==> config.mk <==
export PLATFORM = asap7
export DESIGN_NAME = seven_segment_reader
export DESIGN_NICKNAME = d
export VERILOG_FILES = /design/src/rtl/seven_segment_reader.sv
export SDC_FILE = /design/constraint.sdc
export NUM_CORES = 1
export LEC_CHECK = 0
export ABC_AREA = 1
export BUFFER_PORTS_ARGS = -buffer_cell BUFx2_ASAP7_75t_R
export CAP_MARGIN = 10
export CORE_MARGIN = 1.5
export CORE_UTILIZATION = 60
export CORNER = BC
export CTS_BUF_LIST = BUFx4_ASAP7_75t_R BUFx8_ASAP7_75t_R
export DETAILED_ROUTE_END_ITERATION = 6
export PLACE_DENSITY = 0.82
export SYNTH_ARGS = -nofsm -noshare
export SYNTH_HDL_FRONTEND = slang
export SYNTH_SLANG_ARGS = --single-unit
==> constraint.sdc <==
# times in ps, capacitances in fF
create_clock -name in_clock -period 490 [get_ports in_clock]
set_clock_uncertainty 5 [all_clocks]
set_input_delay 49 -clock in_clock [delete_from_list [all_inputs] [get_ports in_clock]]
set_output_delay 49 -clock in_clock [all_outputs]
set_load 2 [all_outputs]
==> src/rtl/seven_segment_reader.sv <==
// Captures four strobed active-low seven-segment digits into a 16-bit hex frame
// and offers it to a consumer over a valid/ready handshake.
module seven_segment_reader #(
    parameter int unsigned TIMEOUT_CYCLES = 1023
) (
    input  logic        in_clock,
    input  logic        in_reset_n,
    input  logic [6:0]  in_seven_segment,
    input  logic        in_digit_strobe,
    input  logic        in_ready,
    output logic [15:0] out_value,
    output logic [3:0]  out_error_mask,
    output logic        out_valid,
    output logic        out_timeout,
    output logic        out_overrun
);

    // Handshake: a frame transfers on every rising edge where out_valid and
    // in_ready are both high; out_valid never drops before that edge and
    // out_value/out_error_mask stay frozen while it is high.
    typedef enum logic [1:0] {IDLE, COLLECT, HOLD} state_t;

    localparam logic [15:0] TIMER_LAST = 16'(TIMEOUT_CYCLES - 1);

    state_t      state, state_n;
    logic [1:0]  counter, counter_n;
    logic [15:0] timer, timer_n;
    logic [15:0] value_n;
    logic [3:0]  mask_n;
    logic        valid_n, timeout_n, overrun_n;
    logic [4:0]  dec;

    // Returns {error, nibble}; unrecognised patterns give nibble 0.
    function automatic logic [4:0] decode(input logic [6:0] seg);
        logic [4:0] r;
        case (seg)
            7'b1000000: r = 5'h00;
            7'b1111001: r = 5'h01;
            7'b0100100: r = 5'h02;
            7'b0110000: r = 5'h03;
            7'b0011001: r = 5'h04;
            7'b0010010: r = 5'h05;
            7'b0000010: r = 5'h06;
            7'b1111000: r = 5'h07;
            7'b0000000: r = 5'h08;
            7'b0011000: r = 5'h09;
            7'b0001000: r = 5'h0A;
            7'b0000011: r = 5'h0B;
            7'b0100111: r = 5'h0C;
            7'b0100001: r = 5'h0D;
            7'b0000110: r = 5'h0E;
            7'b0001110: r = 5'h0F;
            default:    r = 5'h10;
        endcase
        return r;
    endfunction

    assign dec = decode(in_seven_segment);

    always_comb begin
        state_n   = state;
        counter_n = counter;
        timer_n   = timer;
        value_n   = out_value;
        mask_n    = out_error_mask;
        valid_n   = out_valid;
        timeout_n = 1'b0;
        overrun_n = 1'b0;
        case (state)
            IDLE: begin
                if (in_digit_strobe) begin
                    value_n   = {12'h000, dec[3:0]};
                    mask_n    = {3'b000, dec[4]};
                    counter_n = 2'd1;
                    timer_n   = 16'h0000;
                    state_n   = COLLECT;
                end
            end
            COLLECT: begin
                if (in_digit_strobe) begin
                    value_n[{counter, 2'b00} +: 4] = dec[3:0];
                    mask_n[counter]                = dec[4];
                    timer_n                        = 16'h0000;
                    counter_n                      = counter + 2'd1;
                    if (counter == 2'd3) begin
                        state_n = HOLD;
                        valid_n = 1'b1;
                    end
                end else if (timer == TIMER_LAST) begin
                    // Abort: the partial frame is thrown away.
                    state_n   = IDLE;
                    timeout_n = 1'b1;
                    counter_n = 2'd0;
                    timer_n   = 16'h0000;
                    value_n   = 16'h0000;
                    mask_n    = 4'b0000;
                end else begin
                    timer_n = timer + 16'd1;
                end
            end
            HOLD: begin
                overrun_n = in_digit_strobe;
                if (in_ready) begin
                    state_n = IDLE;
                    valid_n = 1'b0;
                end
            end
            default: begin
                state_n = IDLE;
                valid_n = 1'b0;
            end
        endcase
    end

    always_ff @(posedge in_clock or negedge in_reset_n) begin
        if (!in_reset_n) begin
            state          <= IDLE;
            counter        <= 2'd0;
            timer          <= 16'h0000;
            out_value      <= 16'h0000;
            out_error_mask <= 4'b0000;
            out_valid      <= 1'b0;
            out_timeout    <= 1'b0;
            out_overrun    <= 1'b0;
        end else begin
            state          <= state_n;
            counter        <= counter_n;
            timer          <= timer_n;
            out_value      <= value_n;
            out_error_mask <= mask_n;
            out_valid      <= valid_n;
            out_timeout    <= timeout_n;
            out_overrun    <= overrun_n;
        end
    end

endmodule

* After elaboration in Yosys (flattened, before gate mapping)
Index checks and enable logic that the tools add are counted.
Widths: inputs -> output; s select.
** Storage, ports and cells
- Register bits after elaboration :: 43
- Output and inout bits :: 23
- Logic and storage cells :: 82
** Cells by class
- Add/subtract/negate cells :: 3
- Order comparisons :: 2
- Equality and inequality tests :: 25
- Shifts and indexed selects :: 2
- Muxes and demuxes :: 33
- Bitwise operators :: 1
- Reduce and logical (&&, ||, !) cells :: 8
** Operator list (count)
- $mux 16 :: 6
- $pmux 5 s16 :: 1
- $pmux 16 s2 :: 2
- $eq 7x6->1 const B :: 4
- $eq 7x5->1 const B :: 3
- $eq 7x7->1 const B :: 3
- $add 16x1->16 const B :: 1
- $bwmux 16 :: 1
- $eq 16x10->1 const B :: 1
- $shift 4x6->16 const A :: 1
- $shiftx 4x6->16 :: 1
- $eq 7x2->1 const B :: 2
- $eq 7x4->1 const B :: 2
- $mux 2 :: 6
- $mux 4 :: 3
- $mux 1 :: 8
- $ne 2x2->1 const B :: 4
- $pmux 4 s2 :: 1
- $reduce_and 4->1 :: 2
- $eq 7x3->1 const B :: 1
- $logic_not 7->1 :: 1
- $ne 3x3->1 const B :: 2
- $neg 4->6 :: 1
- $pmux 2 s3 :: 1
- 15 further kinds :: 16

* Longest topological paths before layout
Gate-level depths: netlist of run 1.
- Word-level depth :: 7
- Mapped depth :: 10
- Depth with buffers taken out :: 9

* Worst setup path before layout of run 1
OpenSTA, ideal clock, no wires.
- Kind :: flip-flop to flip-flop
- From :: register timer[8]
- To :: register out_value[4]
- Setup time :: 15.3 ps
- Data arrival time :: 180.1 ps
- Path slack :: 289.7 ps
- Cell stages (with the launch flop) :: 10
- Cells stage by stage :: DFFASRHQNx1 -> NOR2x2 -> INVx4 -> NOR2x2 -> NAND2x2 -> OAI21x1 -> NAND2x2 -> BUFx12f -> NOR2x2 -> OAI21x1
** Between the ends
- Word-level cells in the longest chain between the ends :: 3
** RTL lines
- start: declaration :: RTL line 27 : logic [15:0] timer, timer_n;
- start signal: assignment :: RTL line 128 : timer <= timer_n;
- $eq 16x10->1 :: RTL line 89 : end else if (timer == TIMER_LAST) begin
- $ne 3x3->1 (no line)
- $reduce_and 3->1 (no line)
- end signal: assignment :: RTL line 129 : out_value <= value_n;
- end: declaration :: RTL line 11 : output logic [15:0] out_value,
Every way passes these cells.
A chain may end at the register's enable or synchronous reset.

* Final worst setup path of run 1
- From :: register timer[8]
- To :: register out_value[11]
Same word-level chain as after synthesis.

==> results of run 1 <==
-- cell families (layout without fill, tap and decap cells) --
logic type | after synthesis | in the layout | synth area share [%]
xor+xnor | 2 | 2 | 0.734
simple gates | 142 | 142 | 32.5
compound gates | 75 | 75 | 20.0
buf+inv | 75 | 107 | 9.35
other cells | 1 | 43 | 0.100
flops | 43 | 43 | 37.3
-- routing by layer --
| layer | GRT usage [%] | vias up |
|---|---|---|
| M1 | - | 1159 |
| M2 | 12.9 | 1523 |
| M3 | 15.5 | 115 |
| M4 | 1.93 | 28 |
| M5 | 1.72 | 0 |
| M6 | 0 | 0 |
| M7 | 0 | - |
-- path summary, 6_finish.rpt --
kind                       slack [ps]  depth (start not counted)            start             to
min in group asynchronous          20                          1       in_reset_n   out_value[6]
hold reg to reg                    33                          1     out_value[6]   out_value[6]
setup / recovery                  246                          8         timer[8]  out_value[11]
max in group asynchronous         421                          1       in_reset_n  out_value[15]
setup reg to reg                  246                          8         timer[8]  out_value[11]
hold / removal                     16                          2  in_digit_strobe    out_overrun
-- where the power goes --
group	internal (µW)	switching [µW]	total, µW
Sequential	110	17.0	127
Combinational	64.8	127	192
Clock	36.7	46.1	82.8
-- cell type report --
class	instances	area, µm²
multi-input combinational	219	23.3
fill	401	21.4
sequential	43	16.3
inverter	66	3.05
timing repair buffer	33	2.41
tie	43	1.88
tap	62	1.81
clock buffer	6	0.685
clock inverter	2	0.190
-- stage by stage --
step	setup WS, ps	hold slack, ps
finish	246	16.4
global route	235	14.7
CTS	245	16.1
floorplan	290	27.1
global placement	252	33.1
detailed placement	248	33.2
-- synthesized netlist by cell type (all sizes together) --
library cell	number
INV	66
NOR2	52
NAND2	47
OAI21	46
DFFASRHQN	43
AND3	17
AND2	11
AO21	9
BUF	9
OA21	8
NAND3	7
OAI22	5
AOI21	3
OR2	3
OR4	3
AND4	1
AND5	1
AOI211	1
AOI22	1
OA211	1
OA31	1
TIEHI	1
XNOR2	1
XOR2	1
-- state kept, by name, summed over array words and instances (netlist names) --
register        flops
out_value          16
timer              16
out_overrun         1
out_error_mask      4
state               2
counter             2
out_timeout         1
out_valid           1
-- critical path, delay by kind of cell (launching register included) --
family	cells	cell delay, ps
buffers and inverters	1	12
AO/OA/AOI/OAI	2	32
flip-flops	1	59
AND/OR/NAND/NOR	5	119
==> out/metrics.yaml, run 1 <==
run_status:
  status: "finished clean"
power:
  ir_worst_vdd_mv: 2.11
  p_leak_uw: 0.0242
  power_density_mw_per_mm2: 8100
  report.power.total_uw: 402
routing:
  drt.antenna.violating_nets: 0
  dr_wl_m4_um: 49
  drt_iter0_drc: 52
  top_layer_used: "M5"
  wl_m2_um: 238
  drt_first_pass_iters: 3
  drc: 0
  wirelength_um: 703
  vias: 2825
  vias_per_cell: 5.96
  routed-wl-m3_um: 393
  wl_per_cell_um: 1.48
floorplan:
  dieArea_um2: 133
  io_pins: 34
  core-area_um2: 71.0
  fp.dieH_um: 11.5
  start_util_pct: 61.6
  rows: 31
  die_w_um: 11.5
critical_path:
  cp_cell_sequence: "NOR2x2 -> INVx4 -> NOR2x2 -> NAND2x2 -> OAI21x1 -> NAND2x2 -> NOR2x1 -> OAI21x1"
  start_kind: "flop"
  required_ps: 515
  critPathKind: "reg -> reg"
  max_stage_delay_ps: 59
  arrival_ps: 269
  cp-end-kind: "flop"
  cp_slowest_cell: "DFFASRHQNx1"
  crit_fanout: 22
flow_run:
  maxCapViolations: 0
synthesis:
  synth.distinct_cells: 36
  synth_area_leaders: "DFFASRHQNx1 37%, OAI21x1 12%, NOR2x1 8.8%"
  synth-seq-cells: 43
  netlist_area_um2: 43.7
  yosys_warnings: 1
  synth_top_cell_by_area: "DFFASRHQNx1"
  synth_top_cell_area_share_pct: 37.3
  seq_area_frac_synth_pct: 37.3
  syn_area_per_cell_um2: 0.129
  syn_inst: 338
clock_network:
  clock_sinks: 43
  cts_tree: "done"
  clkTransAtPathRegs_ps: 20
  clkLatencyLatePin_ps: 43
  cts_buffers: 5
  postCtsSetupBuffers: 0
  root_buffer: "BUFx4"
  htree_levels: 2
  cts_resized: 0
  hold_buffers: 0
  cts_buffer_depth: 2
sta:
  setup_viol: 0
  max_freq_mhz: 4100
  worst_pin_slew_ps: 153
  tns_ps: 0
  slew_violations: 0
  final.period_utilization_pct: 49.8
  grt_setup_unrepaired: "no"
  post-route-min-period_ps: 244
  final_hold_viol_count: 0
  relSlewSlack_pct: 52.2
grt:
  grt_pass1_wl_um: 1190
  grt_pass1_vias: 2746
  grt_usage_pct: 6.67
  grt_start_max_net_pins: 44
  grt_overflow: 0
cells_and_area:
  stdcell_area_um2: 49.6
  drive_above_1_share_pct: 22.3
  fin_cells: 474
  final_cell_mix: "61 x INVx1, 46 x OAI21x1, 44 x NOR2x1, 43 x DFFASRHQNx1, 43 x TIEHIx1"
  final_core_util_pct: 69.9
  layout.nets: 422
  layout_commonest_cell: "INVx1"
  diodes: 0
  syn_to_final_growth_pct: 13.5
placed_design:
  dpl_cell_area_um2: 48.7
  gp_congestion: 0.542
  io_buffers: 33
  dp_cells: 466
  hpwl_um: 581
hold_path:
  hold_path_class: "in -> reg"
Note: power is estimated with default switching activity, not from simulation.
==> run 2: changes to the inputs <==
- CORE_UTILIZATION: 60 -> 55
- PLACE_DENSITY: 0.82 -> 0.8
- clock period: 490 -> 220 ps (I/O delays scaled with it)
==> run 2 against run 1 <==
Net effect:
- the run now ends with negative hold slack unresolved
- final cell count grew 3.0%
- die area grew 6.7%
- power grew 130%
- sequential share of layout area shrank 0.70 points
- via count grew 2.5%
- sequential power grew 120%
- global-route usage grew 0.33 points
- sequential cell count is the same
- first-iteration DRC count grew 12%
- utilization shrank 3.7 points
- clock power grew 100%
- maximum frequency grew 19%
- highest routed layer unchanged
==> out/metrics.yaml, run 2 (synthesized netlist as in run 1, its figures left out) <==
run_status:
  status: "complete, but fails checks"  # was finished clean
  violations: "negative hold slack"
placed_design:
  hpwl_um: 611  # was 581 µm
  gp_congestion: 0.549  # was 0.542
  io_buffers: 33  # unchanged
  dpl_cell_area_um2: 49.8  # was 48.7 µm²
critical_path:
  start_kind: "flop"  # unchanged
  path_common_cell: "NAND2x2"
  required_ps: 245  # was 515 ps
  reg2reg_from: "timer[5]"  # was timer[8]
  ff2ff_setup_slack_ps: 14  # was 246 ps
  critPathKind: "reg -> reg"  # unchanged
  critPathBufInv: 1  # unchanged
  r2r_cells: 8  # unchanged
  cp_top_family: "simple AND/OR/NAND/NOR gates"  # unchanged
  r2r_end: "out_value[8]"  # was out_value[11]
  cp-end-kind: "flop"  # unchanged
  arrival_ps: 230  # was 269 ps
  cp_cell_sequence: "NOR2x2 -> NAND2x2 -> INVx4 -> NAND2x2 -> OAI21x1 -> NAND2x2 -> NOR2x1 -> OAI21x1"  # was NOR2x2 -> INVx4 -> NOR2x2 -> NAND2x2 -> OAI21x1 -> NAND2x2 -> NOR2x1 -> OAI21x1
  crit_fanout: 9  # was 22
  cp_slowest_cell: "DFFASRHQNx1"  # unchanged
  max_stage_delay_ps: 56  # was 59 ps
routing:
  drc: 0  # unchanged
  wirelength_um: 745  # was 703 µm
  vias_per_cell: 5.93  # was 5.96
  vias: 2896  # was 2825
  wl_per_cell_um: 1.53  # was 1.48 µm
  drt_first_pass_iters: 3  # unchanged
  drt_iter0_drc: 58  # was 52
  drt.antenna.violating_nets: 0  # unchanged
hold_path:
  hold_path_class: "in -> async"  # was in -> reg
floorplan:
  io_pins: 34  # unchanged
  start_util_pct: 57.1  # was 61.6%
  fp.dieH_um: 11.9  # was 11.5 µm
  die_w_um: 11.9  # was 11.5 µm
  rows: 32  # was 31
  core-area_um2: 76.5  # was 71.0 µm²
  dieArea_um2: 142  # was 133 µm²
grt:
  grt_pass1_wl_um: 1300  # was 1190 µm
  grt_pass1_vias: 2846  # was 2746
  grt_overflow: 0  # unchanged
  grt_start_max_net_pins: 44  # unchanged
  grt_usage_pct: 7.00  # was 6.67%
clock_network:
  root_buffer: "BUFx4"  # unchanged
  cts_resized: 0  # unchanged
  clkLatencyLatePin_ps: 43  # about the same
  htree_levels: 2  # unchanged
  cts_buffer_depth: 2  # unchanged
  cts_buffers: 5  # unchanged
  clkTransAtPathRegs_ps: 19  # was 20 ps
  cts_tree: "done"  # unchanged
  clock_sinks: 43  # unchanged
cells_and_area:
  layout.nets: 434  # was 422
  nFillCells: 434  # was 401
  stdcell_area_um2: 50.7  # was 49.6 µm²
  final_core_util_pct: 66.2  # was 69.9%
  syn_to_final_growth_pct: 16.0  # was 13.5%
  drive_above_1_share_pct: 24.5  # was 22.3%
  final_cell_mix: "61 x INVx1, 46 x OAI21x1, 44 x NOR2x1, 43 x DFFASRHQNx1, 43 x TIEHIx1"  # unchanged
  top_regs: "out_value (16), timer (16), out_error_mask (4)"  # unchanged
  seq_area_um2: 16.3  # unchanged
  multi_input_area_um2: 23.3  # unchanged
  diodes: 0  # unchanged
  layout_commonest_cell: "INVx1"  # unchanged
power:
  clkPwrFrac_pct: 18.3  # was 20.6%
  swShare_pct: 47.7  # was 47.4%
  seqPwrFrac_pct: 31.1  # was 31.5%
  ir_worst_vdd_mv: 5.85  # was 2.11 mV
  power.switching_uw: 432  # was 191 µW
  p_comb_share_pct: 50.6  # was 47.9%
  power_density_mw_per_mm2: 17900  # was 8100 mW/mm²
  intPower_uw: 473  # was 211 µW
  p_leak_uw: 0.0256  # was 0.0242 µW
sta:
  post-route-min-period_ps: 206  # was 244 ps
  max_freq_mhz: 4870  # was 4100 MHz
  final_hold_viol_count: 10  # was 0
  worst_pin_slew_ps: 138  # was 153 ps
  final.period_utilization_pct: 93.4  # was 49.8%
  slew_violations: 0  # unchanged
  relSlewSlack_pct: 56.8  # was 52.2%
  grt_setup_unrepaired: "no"  # unchanged
  tns_ps: 0  # unchanged
  setup_viol: 0  # unchanged
  holdWs_ps: -2.75  # was 16.4 ps
flow_run:
  maxCapViolations: 0  # unchanged
[run 2: cell count changes in the layout (fill, tap and decap cells not counted), sizes merged]
cell and change:
BUF +11, INV +1
[run 2: per-layer routing]
layer | up-vias | share of wire [%] | global-route usage, % | wire [µm]
M3 | 113 | 54 | 15.6 | 403
M6 | 0 | 0 | 0 | 0
M2 | 1579 | 36 | 14.6 | 271
M1 | 1182 | - | - | -
M5 | 0 | 2.4 | 1.39 | 18
M4 | 22 | 6.8 | 2.13 | 51
M7 | - | 0 | 0 | 0
[run 2: worst reg2reg max path, stage delays in order, from the launching register on]
cell         delay, ps
DFFASRHQNx1         56
NOR2x2              16
NAND2x2             17
INVx4                9
NAND2x2              8
OAI21x1             13
NAND2x2             25
NOR2x1              31
OAI21x1             14
[run 2: power by group through the flow]
stage / Combinational (µW) / Clock (µW) / Sequential (µW)
2_1_floorplan: 397 / 0 / 283
3_3_place_gp: 453 / 0 / 286
3_5_place_dp: 458 / 0 / 288
4_1_cts: 460 / 170 / 281
5_1_grt: 480 / 178 / 284
6_report: 458 / 166 / 281
[run 2: layout make-up]
| class | instances | area share [%] |
|---|---|---|
| clock inverters | 3 | 0.461 |
| clock buffers | 5 | 1.01 |
| inverters | 66 | 6.02 |
| multi-input cells | 219 | 45.9 |
| well taps | 64 | 3.68 |
| tie cells | 43 | 3.71 |
| repair buffers | 45 | 7.02 |
| flip-flops and latches | 43 | 32.2 |
[run 2: through the flow]
step	std cells	total power (µW)	worst slack [ps]	hold WS, ps
floorplan	380	680	19.7	0.0965
global placement	479	739	22.7	33.1
detailed placement	479	745	19.6	33.2
CTS	488	911	15.9	0.469
global route	488	941	8.51	0.581
finish	488	905	14.5	-2.75
[run 2: worst max-delay path by stage]
stage | slack [ps] | cells after the start | endpoint | start
finish | 14 | 8 | out_value[8] | timer[5]
global route | 9 | 8 | out_value[8] | timer[5]
CTS | 16 | 8 | out_value[8] | timer[5]
detailed placement | 20 | 8 | timer[5] | timer[5]
global placement | 23 | 8 | state[0] | timer[5]
floorplan | 20 | 9 | out_value[4] | timer[8]
[run 2: timing repair]
item / in CTS / in global routing
hold endpoints to repair: 1 / 0
setup buffers: 0 / 0
hold buffers: 1 / 0
==> run 3: changes to the inputs <==
- CORE_ASPECT_RATIO: default -> 1.4
==> run 3 against run 2 <==
Net effect:
- the run still ends with negative hold slack unresolved
- routed wire length grew 3.1%
- maximum frequency down 1.3%
- utilization is 0.085 points higher
- global-route usage barely moved
- critical path type unchanged
- critical endpoint is now timer[8]
==> out/metrics.yaml, run 3 (synthesized netlist as in run 1, its figures left out) <==
floorplan:
  io_pins: 34  # unchanged
  start_util_pct: 56.7  # was 57.1%
  fp.dieH_um: 13.5  # was 11.9 µm
  dieArea_um2: 143  # was 142 µm²
  die_w_um: 10.5  # was 11.9 µm
  core-area_um2: 77.0  # was 76.5 µm²
  rows: 38  # was 32
sta:
  setup_viol: 0  # unchanged
  final_hold_viol_count: 11  # was 10
  holdWs_ps: -2.41  # was -2.75 ps
  fin_ws_ps: 11.8  # was 14.5 ps
  relSlewSlack_pct: 52.8  # was 56.8%
  tns_ps: 0  # unchanged
  max_freq_mhz: 4800  # was 4870 MHz
  worst_pin_slew_ps: 151  # was 138 ps
  post-route-min-period_ps: 208  # was 206 ps
  slew_violations: 0  # unchanged
  grt_setup_unrepaired: "no"  # unchanged
  final.period_utilization_pct: 94.6  # was 93.4%
critical_path:
  cp.depth: 9  # was 8
  cp_slowest_cell: "DFFASRHQNx1"  # unchanged
  crit_fanout: 16  # was 9
  required_ps: 243  # was 245 ps
  critPathKind: "reg -> reg"  # unchanged
  ff2ff_setup_slack_ps: 12  # was 14 ps
  cp_cell_sequence: "NOR2x2 -> NAND2x2 -> INVx4 -> NAND2x2 -> OAI21x1 -> NAND2x2 -> BUFx6f -> OAI21x1 -> AOI21x1"  # was NOR2x2 -> NAND2x2 -> INVx4 -> NAND2x2 -> OAI21x1 -> NAND2x2 -> NOR2x1 -> OAI21x1
  r2r_cells: 9  # was 8
  reg2reg_from: "timer[5]"  # unchanged
  start_kind: "flop"  # unchanged
  cp_top_family: "simple AND/OR/NAND/NOR gates"  # unchanged
  max_stage_delay_ps: 56  # about the same
  r2r_end: "timer[8]"  # was out_value[8]
  critPathBufInv: 2  # was 1
  arrival_ps: 232  # was 230 ps
  cp-end-kind: "flop"  # unchanged
  path_common_cell: "NAND2x2"  # unchanged
clock_network:
  cts_resized: 0  # unchanged
  clkLatencyLatePin_ps: 43  # about the same
  clock_sinks: 43  # unchanged
  cts_tree: "done"  # unchanged
  htree_levels: 2  # unchanged
  clkTransAtPathRegs_ps: 19  # about the same
  cts_buffers: 5  # unchanged
  cts_buffer_depth: 2  # unchanged
  root_buffer: "BUFx4"  # unchanged
  hold_buffers: 1  # unchanged
  postCtsSetupBuffers: 0  # unchanged
routing:
  wirelength_um: 768  # was 745 µm
  dr_wl_m4_um: 43  # was 51 µm
  vias: 2880  # was 2896
  drt_iter0_drc: 41  # was 58
  wl_m2_um: 229  # was 271 µm
  routed-wl-m3_um: 473  # was 403 µm
  wl_per_cell_um: 1.53  # about the same
  drt_first_pass_iters: 4  # was 3
  drt.antenna.violating_nets: 0  # unchanged
  drc: 0  # unchanged
  vias_per_cell: 5.75  # was 5.93
cells_and_area:
  top_regs: "out_value (16), timer (16), out_error_mask (4)"  # unchanged
  layout.nets: 436  # was 434
  diodes: 0  # unchanged
  layout_commonest_cell: "INVx1"  # unchanged
  syn_to_final_growth_pct: 16.9  # was 16.0%
  drive_above_1_share_pct: 24.7  # was 24.5%
  final_cell_mix: "61 x INVx1, 46 x OAI21x1, 44 x NOR2x1, 43 x DFFASRHQNx1, 43 x TIEHIx1"  # unchanged
power:
  report.power.total_uw: 897  # was 905 µW
  power_density_mw_per_mm2: 17600  # was 17900 mW/mm²
  ir_worst_vdd_mv: 5.03  # was 5.85 mV
  p_leak_uw: 0.0257  # was 0.0256 µW
grt:
  m3_usage_pct: 17.7  # was 15.6%
  globalRoutem2Util_pct: 11.7  # was 14.6%
  grt_usage_pct: 7.00  # about the same
  grt_pass1_vias: 2855  # was 2846
  grt_pass1_wl_um: 1290  # was 1300 µm
  grt.m4_usage_pct: 1.76  # was 2.13%
  grt_overflow: 0  # unchanged
  grt_start_max_net_pins: 44  # unchanged
  grt_busiest_layer: "M3"  # unchanged
run_status:
  violations: "negative hold slack"  # unchanged
  status: "complete, but fails checks"  # unchanged
placed_design:
  pre_cts_slack_ps: 16.9  # was 19.6 ps
  gp_congestion: 0.565  # was 0.549
  io_buffers: 33  # unchanged
  hpwl_um: 646  # was 611 µm
hold_path:
  hold_path_class: "in -> async"  # unchanged
flow_run:
  maxCapViolations: 0  # unchanged
[run 3: worst max-delay path by stage]
stage          slack (ps)  startpoint            to
4_1_cts                13    timer[5]      timer[8]
6_report               12    timer[5]      timer[8]
5_1_grt                 7    timer[5]      timer[8]
2_1_floorplan          20    timer[8]  out_value[4]
3_3_place_gp           22    state[1]      timer[5]
3_5_place_dp           17    timer[5]      timer[8]
[run 3: through the flow]
stage	cells	instance area, µm²	util, %
finish	501	51.0	66.3
global route	501	51.0	66.3
CTS	500	51.0	66.2
detailed placement	492	50.2	65.2
global placement	492	50.2	65.2
floorplan	380	45.5	-
[run 3: where the power goes]
part	leakage, µW	internal (µW)	total [µW]	switching [µW]
clock network	0.000506	67.8	161	93.1
registers	0.00439	244	277	32.6
logic	0.0208	163	459	296
[run 3: layout make-up]
cell class	count	area, µm²
clock buffer	6	0.612
clock inverter	1	0.0729
fill	439	26.0
inverter	66	3.05
multi-input combinational	219	23.3
sequential	43	16.3
tap	76	2.22
tie	43	1.88
timing repair buffer	47	3.66
[run 3: per-layer routing]
layer  part of all wire, %  vias up
M1                       -     1185
M2                      30     1568
M3                      62      103
M4                     5.6       24
M5                     2.9        0
M6                       0        0
M7                       0        -
